**src/rtl/rrf_free_list_pkg.sv**
```systemverilog
// Shared sizing and types for the rename register file free list.
// RRF_NUM must stay a power of two so tag arithmetic can wrap naturally.
package rrf_free_list_pkg;
  localparam int RRF_NUM      = 64;
  localparam int RRF_SEL      = 6;
  localparam int RRF_FREE_LEN = RRF_SEL + 1;

  typedef logic [RRF_SEL-1:0]      rrf_tag_t;
  typedef logic [RRF_FREE_LEN-1:0] rrf_cnt_t;

  localparam rrf_cnt_t RRF_FULL_CNT = rrf_cnt_t'(RRF_NUM);
endpackage

```
**src/rtl/rrf_free_list.sv**
```systemverilog
// RRF allocation/reclamation as a circular buffer: dispatch allocates at alloc_ptr,
// commit reclaims at com_ptr, and a flush rewinds alloc_ptr to the post-commit com_ptr.
module rrf_free_list
  import rrf_free_list_pkg::*;
(
  input  logic                    clk_i,
  input  logic                    reset_i,
  input  logic [1:0]              alloc_req_i,
  input  logic [1:0]              commit_num_i,
  input  logic                    flush_i,
  output logic                    alloc_en1_o,
  output logic [RRF_SEL-1:0]      alloc_tag1_o,
  output logic                    alloc_en2_o,
  output logic [RRF_SEL-1:0]      alloc_tag2_o,
  output logic                    stall_o,
  output logic [RRF_SEL-1:0]      com_tag1_o,
  output logic [RRF_SEL-1:0]      com_tag2_o,
  output logic [RRF_FREE_LEN-1:0] free_num_o
);

  rrf_tag_t alloc_ptr_q, alloc_ptr_d;
  rrf_tag_t com_ptr_q, com_ptr_d;
  rrf_cnt_t free_num_q, free_num_d;

  logic       grant;
  logic [1:0] grant_num;

  // Grant is judged on the pre-update count, so entries freed this cycle
  // only become allocatable next cycle.
  always_comb begin
    grant     = !flush_i && (free_num_q >= rrf_cnt_t'(alloc_req_i));
    grant_num = grant ? alloc_req_i : 2'd0;
    com_ptr_d = com_ptr_q + rrf_tag_t'(commit_num_i);
    if (flush_i) begin
      alloc_ptr_d = com_ptr_d;
      free_num_d  = RRF_FULL_CNT;
    end else begin
      alloc_ptr_d = alloc_ptr_q + rrf_tag_t'(grant_num);
      free_num_d  = free_num_q - rrf_cnt_t'(grant_num) + rrf_cnt_t'(commit_num_i);
    end
  end

  always_ff @(posedge clk_i) begin
    if (reset_i) begin
      alloc_ptr_q <= '0;
      com_ptr_q   <= '0;
      free_num_q  <= RRF_FULL_CNT;
    end else begin
      alloc_ptr_q <= alloc_ptr_d;
      com_ptr_q   <= com_ptr_d;
      free_num_q  <= free_num_d;
    end
  end

  // Outputs are forced to their reset image while reset is held, so the
  // RRF sees a clean idle interface even before the first reset edge.
  always_comb begin
    alloc_en1_o  = !reset_i && grant && (alloc_req_i != 2'd0);
    alloc_en2_o  = !reset_i && grant && (alloc_req_i == 2'd2);
    stall_o      = !reset_i && (alloc_req_i != 2'd0) && !grant;
    alloc_tag1_o = reset_i ? rrf_tag_t'(0) : alloc_ptr_q;
    alloc_tag2_o = reset_i ? rrf_tag_t'(1) : alloc_ptr_q + rrf_tag_t'(1);
    com_tag1_o   = reset_i ? rrf_tag_t'(0) : com_ptr_q;
    com_tag2_o   = reset_i ? rrf_tag_t'(1) : com_ptr_q + rrf_tag_t'(1);
    free_num_o   = reset_i ? RRF_FULL_CNT : free_num_q;
  end

  // Occupancy truncated to RRF_SEL bits is zero when full, matching equal pointers.
  always_ff @(posedge clk_i) begin
    if (!reset_i) begin
      assert (alloc_req_i != 2'd3);
      assert (commit_num_i != 2'd3);
      assert (rrf_cnt_t'(commit_num_i) <= RRF_FULL_CNT - free_num_q);
      assert (free_num_q <= RRF_FULL_CNT);
      assert (rrf_tag_t'(alloc_ptr_q - com_ptr_q) == rrf_tag_t'(RRF_FULL_CNT - free_num_q));
    end
  end

endmodule
```
**config.mk**
```make
export PLATFORM = asap7
export DESIGN_NAME = rrf_free_list
export DESIGN_NICKNAME = d
export VERILOG_FILES = /design/src/rtl/rrf_free_list_pkg.sv /design/src/rtl/rrf_free_list.sv
export SDC_FILE = /design/constraint.sdc
export NUM_CORES = 1
export LEC_CHECK = 0
export ABC_AREA = 1
export BUFFER_PORTS_ARGS = -buffer_cell BUFx3_ASAP7_75t_R
export CAP_MARGIN = 15
export CORE_ASPECT_RATIO = 0.9
export CORE_MARGIN = 0.75
export CORE_UTILIZATION = 50
export CORNER = TC
export DETAILED_ROUTE_END_ITERATION = 10
export MAX_ROUTING_LAYER = M5
export PLACE_DENSITY = 0.84
export SETUP_SLACK_MARGIN = 2.0
export SYNTH_ARGS = -nofsm -noshare
export SYNTH_HDL_FRONTEND = slang
export SYNTH_SLANG_ARGS = --single-unit
```
**constraint.sdc**
```tcl
# times in ps, capacitances in fF
create_clock -name clk_i -period 900 [get_ports clk_i]
set_clock_uncertainty 10 [all_clocks]
set_input_delay 45 -clock clk_i [delete_from_list [all_inputs] [get_ports clk_i]]
set_output_delay 45 -clock clk_i [all_outputs]
set_load 0.5 [all_outputs]
```
=== Yosys cells after proc, flatten, opt, wreduce, memory -nomap -nowiden ===
Cells that the tools add are included.

* Output and inout bits: 34
* Register bits: 19
* Word-level logic and storage cells: 29

* Equal/unequal tests: 1
* Add/subtract/negate cells: 6
* Multiplexer cells: 7
* Magnitude comparators: 1
* Reductions and logical operators: 11

{| class="wikitable"
|+ Operators by type and width
! operator !! number
|-
| two-way mux 6 bit || 5
|-
| adder 6 x 1 -> 6 bit (second input constant) || 2
|-
| adder 6 x 2 -> 6 bit || 2
|-
| adder 7 x 2 -> 7 bit || 1
|-
| greater-or-equal comparator 7 x 2 -> 1 bit || 1
|-
| two-way mux 7 bit || 1
|-
| subtractor 7 x 2 -> 7 bit || 1
|-
| logical AND 1 bit || 6
|-
| logical NOT 1 bit || 3
|-
| == test 2 bit (second input constant) || 1
|-
| two-way mux 2 bit || 1
|-
| nonzero test 2 bit || 1
|-
| OR reduction 2 bit || 1
|}

=== Logic depth before layout (Yosys ltp) ===
Gate-level depths: netlist (run 1).

* Word-level depth: 5
* Mapped depth: 14
* Depth with buffers taken out: 13

=== Worst setup path before layout (run 1) ===
OpenSTA, ideal clock, no wires.

* Kind: register -> register
* Start point: reg free_num_q[2]
* End point: reg free_num_q[5]
* Arrival: 448.5 ps
* Path slack: 420.8 ps
* Cell stages (with the launch flop): 14
* Library setup time: 20.7 ps
* Period minus slack after synthesis: 479.2 ps
* Cell sequence: DFFHQNx1 > OAI21x1 > INVx1 > NAND2x1 > OAI21x1 > NOR2x2 > FAx1 > FAx1 > INVx1 > FAx1 > INVx1 > AO32x1 > XOR2x2 > NOR2x1

* Longest elaborated chain between the ends: 5

{| class="wikitable"
|+ RTL lines
! what !! line !! source
|-
| from (decl) || rrf_free_list.sv:23 || <nowiki>rrf_cnt_t free_num_q, free_num_d;</nowiki>
|-
| from (signal assigned) || rrf_free_list.sv:51 || <nowiki>free_num_q <= free_num_d;</nowiki>
|-
| greater-or-equal comparator 7 x 2 -> 1 bit || rrf_free_list.sv:31 || <nowiki>grant = !flush_i && (free_num_q >= rrf_cnt_t'(alloc_req_i));</nowiki>
|-
| logical AND 1 bit || rrf_free_list.sv:31 ||
|-
| two-way mux 2 bit || rrf_free_list.sv:32 || <nowiki>grant_num = grant ? alloc_req_i : 2'd0;</nowiki>
|-
| subtractor 7 x 2 -> 7 bit * || rrf_free_list.sv:39 || <nowiki>free_num_d = free_num_q - rrf_cnt_t'(grant_num) + rrf_cnt_t'(commit_num_i);</nowiki>
|-
| adder 7 x 2 -> 7 bit * || rrf_free_list.sv:39 ||
|}

Mark *: on every way between the ends. The rest lies on a longest branch, timed or not.
A chain may end at the register's enable or synchronous reset.

=== Worst setup path after layout (run 1) ===
Ends and elaborated chain as after synthesis.

==> qor.yml, run 1 <==
outcome:
  outcome: "complete, no violations"
die:
  dieArea_um2: 67.4
  die_x_um: 8.57
  fp.coreArea_um2: 43.6
  io_pins: 41
  initial_utilization: 0.516
  die_height_um: 7.87
  rows: 23
clock_tree:
  cts-resized-gates: 0
  cts_tree: "done"
  clockRootBuffer: "BUFx2"
  numCtsBuffers: 3
  clkTransAtPathRegs_ps: 35
  max-clock-path-buffers: 2
  cts_max_level: 1
  hold_buffers: 0
  clk_latency_ps: 47
  cts_sinks: 19
  postCtsSetupBuffers: 0
sta:
  fmax_ghz: 1.98
  tightest_slew_ps: 121
  drv_slew: 0
  finalHoldViolations: 0
  rsz0062_at_grt: "false"
  fin_hold_ws_ps: 12.5
  setup_viol: 0
  finalCriticalPeriod_ps: 505
  setup_tns_ps: 0
  slew_headroom: 0.622
  finalCritPeriodShare: 0.561
pwr:
  p_clk_frac: 0.169
  internal_power_w: 0.0000598
  pwr-share-seq: 0.374
  switching_share: 0.370
  p_leak_nw: 25.1
  power_density_nw_per_um2: 3500
  combinationalPowerShare: 0.456
  p_sw_w: 0.0000351
  irDropWorstVdd_v: 0.00157
route:
  drt_iter0_markers: 25
  drtPass1Iterations: 2
  num_vias: 1579
  wl_per_cell_um: 1.28
  drc: 0
  viasPerCell: 5.66
  wl_m4_um: 28
  wl_m3_um: 159
  antenna_left: 0
  finalWirelength_um: 356
  m2Wirelength_um: 149
yosys:
  netlist.area_leader.share: 0.246
  synth_cell_types: 28
  syn_nets: 208
  synth_seq_cells: 19
  synthCells: 196
  yosys.area_share.xor_xnor: 0.100
  ys_seq_area_frac: 0.246
  synth-simple-area-share: 0.352
  synth_comb_area_leader: "simple AND/OR/NAND/NOR gates"
  avgSynthCellArea_um2: 0.115
  mappedNetlistArea_um2: 22.5
  synthTopCellsByArea: "DFFHQNx1 (25%), NOR2x1 (16%), XOR2x2 (7.1%), INVx1 (6.6%), NAND2x1 (4.7%)"
  synth_warnings: 1
  yosysTopAreaCell: "DFFHQNx1"
  synth_compound_area_frac: 0.163
  yosys.area_share.adder: 0.0453
placement:
  gp_congestion: 0.535
  port-buffer-count: 40
  dp_hpwl_um: 296
cells_and_area:
  nets: 246
  drive_gt1_frac: 0.348
  syn_to_final_growth_pct: 20.6
  fill_cells: 247
  diodes: 0
worst_hold_path:
  hold_start: "commit_num_i[0]"
  min_path_type: "in2reg"
  hold-path-endpoint: "free_num_q[0]"
  holdPathStages: 3
global_routing:
  grt_max_degree: 33
  grt_pass1_vias: 1494
  gr-usage-all-layers: 0.0927
  overflow: 0
  grt_pass1_wl_um: 633
critical_path:
  r2r_cells: 13
  arrival_ps: 531
  path_max_fanout: 6
  worst_ep_required_time_ps: 926
  reg2reg_slack_ps: 395
  cp-end-kind: "register"
  r2r_start: "free_num_q[2]"
  crit_type: "reg2reg"
  reg2reg_to: "free_num_q[5]"
  start_kind: "register"
job:
  max_cap_viol_count: 0
## through the flow
stage	instance area (um2)	util	power [W]	setup WS, ps	cells
after detailed placement	26.7	0.613	0.0000804	389	275
after global routing	27.1	0.623	0.0000991	362	279
after CTS	27.1	0.623	0.0000956	389	279
final	27.1	0.623	0.0000949	395	279
after floorplan	22.5	-	0.0000740	421	196
after global placement	26.7	0.613	0.0000800	403	275
## logic make-up after synthesis
logic type               after synthesis
AND/OR/NAND/NOR                       85
AO/OA/AOI/OAI                         32
flip-flops                            19
XOR/XNOR                              14
buffers and inverters                 41
adder cells (fa/ha/maj)                5
## registers in the layout (all words and copies together) (netlist names)
signal / count
free_num_q: 7
alloc_ptr_q: 6
com_ptr_q: 6
## cell usage after synthesis, drive strengths merged
cell    count
AND2        9
AND3       11
NAND3       2
BUF         7
NOR2       41
NOR3        2
OR2         2
NAND2      14
AO21        4
AOI21       8
OA21        4
AO32        1
OAI21       9
XOR2       11
AO22        1
OR3         4
OA22        3
XNOR2       3
OA211       2
INV        34
DFFHQN     19
FA          5
## power by group through the flow
stage	Combinational (W)	Clock (W)	Sequential [W]
after detailed placement	0.0000436	0	0.0000368
after global routing	0.0000460	0.0000172	0.0000360
after CTS	0.0000437	0.0000163	0.0000356
after global placement	0.0000433	0	0.0000367
final	0.0000433	0.0000161	0.0000355
after floorplan	0.0000390	0	0.0000349
## routing by layer
| metal | track usage | share of wire | up-vias |
|---|---|---|---|
| M1 | - | - | 668 |
| M2 | 0.166 | 0.42 | 818 |
| M3 | 0.131 | 0.45 | 71 |
| M4 | 0.0221 | 0.079 | 22 |
| M5 | 0.0289 | 0.051 | 0 |
| M6 | - | 0 | 0 |
| M7 | - | 0 | - |
## placed cells by master (no fill, tap or decap), types with 2 or more instances in the layout
| master | count |
|---|---|
| NAND2x1 | 12 |
| OA22x2 | 3 |
| AND3x1 | 10 |
| XOR2x2 | 10 |
| XNOR2x2 | 3 |
| NAND3x1 | 2 |
| OA21x2 | 4 |
| INVx1 | 34 |
| AND2x2 | 9 |
| NOR3x1 | 2 |
| FAx1 | 5 |
| AOI21x1 | 8 |
| BUFx3 | 40 |
| NOR2x1 | 40 |
| DFFHQNx1 | 19 |
| OR3x1 | 4 |
| BUFx2 | 3 |
| OR2x2 | 2 |
| OAI21x1 | 9 |
| OA211x2 | 2 |
| NAND2x2 | 2 |
| AO21x1 | 4 |
## area by class of cell
type,count,area (um2),share of cell area
clock buffers,4,0.423,0.0156
inverters,34,1.49,0.0548
multi-input cells,136,14.9,0.547
flip-flops and latches,19,5.54,0.204
well taps,46,1.34,0.0494
repair buffers,40,3.50,0.129
## how the worst max path moves through the flow
stage	start	endpoint	slack (ps)	cells past startpoint
after detailed placement	free_num_q[2]	free_num_q[5]	389	13
after CTS	free_num_q[2]	free_num_q[5]	389	13
after global routing	free_num_q[2]	free_num_q[5]	362	13
after floorplan	free_num_q[2]	free_num_q[5]	421	13
final	free_num_q[2]	free_num_q[5]	395	13
after global placement	free_num_q[2]	free_num_q[5]	403	13
## worst max-delay path, cell delays in order, from the launching register on
cell      delay [ps]
DFFHQNx1          86
OAI21x1           28
INVx1             16
NAND2x1           11
OAI21x1           36
NOR2x2            25
FAx1              84
FAx1              48
INVx1             21
FAx1              33
INVx1             21
AO32x1            36
XOR2x2            28
NOR2x1             9
Power figures use the tool's default switching activity.
==> run 2, diff against run 1 <==
Settings changed: ABC_AREA 1 to 0, CORE_UTILIZATION 50 to 49, PLACE_DENSITY 0.84 to 0.86.
Clock period 900 ps to 420 ps, I/O delays scaled along.
==> qor.yml, run 2 <==
critical_path:
  r2r_start: "free_num_q[5]"
  crit_type: "reg2reg"
  reg2reg_slack_ps: -39
  reg2reg_to: "free_num_q[3]"
  r2r_cells: 12
  cp-end-kind: "register"
  worst_ep_required_time_ps: 448
  start_kind: "register"
  arrival_ps: 488
  path_max_fanout: 3
clock_tree:
  clockRootBuffer: "BUFx2"
  cts_max_level: 1
  cts_tree: "done"
  max-clock-path-buffers: 2
  clkTransAtPathRegs_ps: 39
  clk_latency_ps: 50
  numCtsBuffers: 3
  cts_sinks: 19
worst_hold_path:
  holdPathStages: 2
  min_path_type: "in2reg"
  hold_start: "reset_i"
  hold-path-endpoint: "alloc_ptr_q[2]"
cells_and_area:
  largest-register: "free_num_q"
  final_cell_mix: "BUFx3 (62), NOR2x1 (27), DFFHQNx1 (18)"
  syn_to_final_growth_pct: 31.6
  multi_input_comb_area_um2: 14.4
  fill_cells: 214
  diodes: 0
  final_common_cell: "BUFx3"
  regArea_um2: 5.55
  nets: 247
  largestRegisters: "free_num_q: 7 flops, alloc_ptr_q: 6 flops, com_ptr_q: 6 flops"
  final_core_util: 0.657
  largest_reg_flops: 7
  drive_gt1_frac: 0.521
route:
  drtPass1Iterations: 3
  drc: 0
  m2Wirelength_um: 154
  wl_m4_um: 28
  antenna_left: 0
  finalWirelength_um: 409
  drt_iter0_markers: 31
  wl_per_cell_um: 1.46
  num_vias: 1607
  wl_m3_um: 205
  viasPerCell: 5.74
yosys:
  synth_seq_cells: 19
  yosysTopAreaCell: "DFFHQNx1"
  avgSynthCellArea_um2: 0.123
  mappedNetlistArea_um2: 21.6
  netlist.area_leader.share: 0.257
  synth_async_sr_flop_share: 0
  yosys-top-cells-count: "NOR2x1 (27), DFFHQNx1 (19), INVx1 (16), AND2x2 (12), AND3x1 (11)"
  synth-simple-area-share: 0.376
  synth_warnings: 1
  synth_cell_types: 34
  ys.flop_type: "DFFHQNx1"
  syn_nets: 187
  yosys.area_share.adder: 0.0473
  yosys.area_share.xor_xnor: 0.128
  synth_compound_area_frac: 0.116
  synthTopCellsByArea: "DFFHQNx1 (26%), NOR2x1 (11%), XNOR2x2 (5.9%), AND2x2 (4.9%), FAx1 (4.7%)"
  ys_seq_area_frac: 0.257
  synth.most_common_cell: "NOR2x1"
  synthCells: 175
  synth_comb_area_leader: "simple AND/OR/NAND/NOR gates"
sta:
  final.setup.worst_slack_ps: -39.0
  finalCritPeriodShare: 1.09
  tightest_slew_ps: 132
  rsz0062_at_grt: "true"
  finalHoldViolations: 0
  setup_viol: 4
  fmax_ghz: 2.18
  drv_slew: 0
  setup_tns_ps: -92.1
  finalCriticalPeriod_ps: 459
  slew_headroom: 0.588
pwr:
  combinationalPowerShare: 0.427
  switching_share: 0.305
  fin_total_pwr_w: 0.000210
  irDropWorstVdd_v: 0.00349
  power_density_nw_per_um2: 7400
  p_sw_w: 0.0000641
  p_leak_nw: 28.8
  internal_power_w: 0.000146
  pwr-share-seq: 0.334
  p_clk_frac: 0.239
die:
  io_pins: 41
  rows: 23
  die_x_um: 8.50
  die_height_um: 7.80
  initial_utilization: 0.499
  dieArea_um2: 66.2
  fp.coreArea_um2: 43.3
global_routing:
  grt_max_degree: 29
  grt_pass1_vias: 1583
  grt_pass1_wl_um: 672
  gr-usage-all-layers: 0.107
  overflow: 0
placement:
  gp_congestion: 0.527
  dp_hpwl_um: 316
  port-buffer-count: 40
outcome:
  violations: "negative setup slack"
  outcome: "complete, but fails checks"
job:
  max_cap_viol_count: 0
[run 2: cell types whose count changed after synthesis, moves of 6 or more]
cell,previous run,this run
OR3x1,4,10
NAND2x1,12,4
INVx1,34,16
AOI21x1,8,0
NOR2x1,40,27
[run 2: kinds of logic after synthesis]
family	Yosys count
adder cells (fa/ha/maj)	5
AND/OR/NAND/NOR	85
XOR/XNOR	17
flip-flops	19
buffers and inverters	27
AO/OA/AOI/OAI	22
[run 2: metal layers]
layer | track usage | part of all wire | vias up
M2 | 0.176 | 0.38 | 841
M4 | 0.0202 | 0.068 | 25
M7 | - | 0 | -
M3 | 0.170 | 0.50 | 75
M1 | - | - | 666
M6 | - | 0 | 0
M5 | 0.0339 | 0.046 | 0
[run 2: how the worst max path moves through the flow]
stage / end / slack, ps / start
6_report: free_num_q[3] / -39 / free_num_q[5]
5_1_grt: free_num_q[5] / -56 / free_num_q[1]
4_1_cts: free_num_q[5] / -38 / free_num_q[1]
3_5_place_dp: free_num_q[5] / -38 / free_num_q[1]
3_3_place_gp: free_num_q[5] / -27 / free_num_q[1]
2_1_floorplan: free_num_q[5] / -59 / free_num_q[2]
[run 2: critical path, cell delays in order, from the launching register on]
cell	delay (ps)
DFFHQNx1	63
OA211x2	33
AND3x4	30
NOR2x2	13
NAND2x2	17
INVx4	9
FAx1	76
FAx1	39
INVx1	23
FAx1	40
XNOR2x2	45
XNOR2x2	28
AND2x2	19
[run 2: what timing repair did]
action	4_1_cts	5_1_grt
pin swaps	5	6
resized for setup	0	0
setup buffers	3	3
hold buffers	2	1
endpoints found under the setup margin	5	5
endpoints found under the hold margin	6	1
[run 2: through the flow]
step	hold slack (ps)	setup WS [ps]	instance area, um2	instances
finish	2.56	-39.0	28.4	280
global route	2.05	-55.5	28.4	280
CTS	0.609	-37.7	28.2	277
detailed placement	46.4	-38.3	27.2	269
global placement	45.5	-27.2	27.2	269
floorplan	24.6	-59.4	21.6	175
[run 2: area by class of cell]
type                    count  share of cell area
inverters                  17              0.0277
repair buffers             65               0.199
flip-flops and latches     19               0.196
multi-input cells         129               0.508
clock buffers               4              0.0231
well taps                  46              0.0472
[run 2: power by group through the flow]
| stage | logic, W | clock network [W] | registers, W |
|---|---|---|---|
| 4_1_cts | 0.0000892 | 0.0000502 | 0.0000702 |
| 3_5_place_dp | 0.0000880 | 0 | 0.0000727 |
| 5_1_grt | 0.0000941 | 0.0000525 | 0.0000706 |
| 6_report | 0.0000897 | 0.0000503 | 0.0000702 |
| 2_1_floorplan | 0.0000664 | 0 | 0.0000727 |
| 3_3_place_gp | 0.0000868 | 0 | 0.0000725 |
==> run 3, diff against run 2 <==
Settings changed: ABC_AREA 0 to 1, PLACE_DENSITY 0.86 to 0.85.
==> qor.yml, run 3 (synthesis gave the netlist of run 1 again) <==
outcome:
  outcome: "complete, no violations"
route:
  drtPass1Iterations: 2
  viasPerCell: 5.75
  wl_per_cell_um: 1.32
  finalWirelength_um: 403
  num_vias: 1753
  antenna_left: 0
  drc: 0
  drt_iter0_markers: 16
critical_path:
  worst_ep_required_time_ps: 443
  crit_path_start: "free_num_q[0]"
  r2r_start: "free_num_q[0]"
  arrival_ps: 438
  cp-endpoint: "free_num_q[5]"
  crit_type: "reg2reg"
  r2r_cells: 13
  path_max_fanout: 2
  reg2reg_to: "free_num_q[5]"
  reg2reg_slack_ps: 5
  cp-end-kind: "register"
  start_kind: "register"
die:
  die_x_um: 8.64
  initial_utilization: 0.509
  fp.coreArea_um2: 44.3
  io_pins: 41
  rows: 23
  dieArea_um2: 68.5
  die_height_um: 7.93
sta:
  slew_headroom: 0.629
  setup_viol: 0
  finalCriticalPeriod_ps: 415
  final.setup.worst_slack_ps: 5.00
  drv_slew: 0
  rsz0062_at_grt: "true"
  setup_tns_ps: 0
  finalCritPeriodShare: 0.988
  finalHoldViolations: 0
  fin_hold_ws_ps: 6.59
  fmax_ghz: 2.41
  tightest_slew_ps: 119
cells_and_area:
  largest_reg_flops: 7
  nets: 272
  final_cell_mix: "BUFx3 (61), NOR2x1 (40), INVx1 (34)"
  final_core_util: 0.663
  fill_cells: 244
  largest-register: "free_num_q"
  post-route-cell-area_um2: 29.4
  drive_gt1_frac: 0.417
  diodes: 0
  largestRegisters: "free_num_q: 7 flops, alloc_ptr_q: 6 flops, com_ptr_q: 6 flops"
  final_common_cell: "BUFx3"
  syn_to_final_growth_pct: 30.4
  multi_input_comb_area_um2: 14.9
  regArea_um2: 5.55
job:
  max_cap_viol_count: 0
clock_tree:
  clkTransAtPathRegs_ps: 35
  numCtsBuffers: 3
  clockRootBuffer: "BUFx2"
  clk_latency_ps: 47
  cts_max_level: 1
  max-clock-path-buffers: 2
  cts_tree: "done"
  cts_sinks: 19
global_routing:
  grt_pass1_vias: 1632
  grt_max_degree: 33
  gr-usage-all-layers: 0.101
  overflow: 0
  grt_pass1_wl_um: 677
pwr:
  p_leak_nw: 28.3
  power_density_nw_per_um2: 7550
  irDropWorstVdd_v: 0.00346
placement:
  gp_congestion: 0.550
  placed_area_um2: 28.3
  place_ws_ps: -16.7
  port-buffer-count: 40
  dp_hpwl_um: 331
worst_hold_path:
  holdPathStages: 2
  min_path_type: "in2reg"
  hold_start: "reset_i"
## run 3: layer usage
layer / part of all wire / GRT usage / wire length, um / vias up
M7: 0 / - / 0 / -
M6: 0 / - / 0 / 0
M5: 0.050 / 0.0347 / 20 / 0
M4: 0.072 / 0.0226 / 29 / 24
M3: 0.48 / 0.158 / 193 / 86
M2: 0.40 / 0.163 / 160 / 923
M1: - / - / - / 720
## run 3: worst min-delay path by stage
stage | endpoint
after floorplan | free_num_q[0]
after global placement | alloc_ptr_q[0]
after detailed placement | alloc_ptr_q[0]
after CTS | alloc_ptr_q[0]
after global routing | alloc_ptr_q[3]
final | alloc_ptr_q[0]
## run 3: worst max-delay path: stages, from the launching register on
cell	delay (ps)
DFFHQNx1	63
NAND2x1	22
OAI21x1	16
INVx1	13
OAI21x1	16
NOR2x2	17
FAx1	57
FAx1	39
INVx1	23
FAx1	34
INVx1	17
AO32x1	33
XOR2x2	28
NOR2x1	10
## run 3: area by class of cell
cell class	count	share of cell area
Inverter	34	0.0506
Tap cell	46	0.0457
Clock buffer	4	0.0144
Multi-Input combinational cell	136	0.506
Timing Repair Buffer	66	0.194
Sequential cell	19	0.189
## run 3: power by group
part / switching, W / internal (W) / leakage (nW)
registers: 0.00000738 / 0.0000642 / 4.29
clock network: 0.0000172 / 0.0000173 / 0.512
logic: 0.0000559 / 0.0000597 / 23.5
total: 0.0000805 / 0.000141 / 28.3
## run 3: what timing repair did
| item | CTS | global route |
|---|---|---|
| resized for setup | 0 | 0 |
| pin swaps | 7 | 3 |
| hold endpoints to repair | 3 | 0 |
| endpoints found under the setup margin | 1 | 2 |
| setup buffers | 2 | 1 |
| hold buffers | 5 | 0 |
## run 3: stage by stage
step / total power, W / std cells
after detailed placement: 0.000186 / 293
after global placement: 0.000184 / 293
after global routing: 0.000230 / 305
final: 0.000222 / 305
after floorplan: 0.000158 / 196
after CTS: 0.000221 / 304
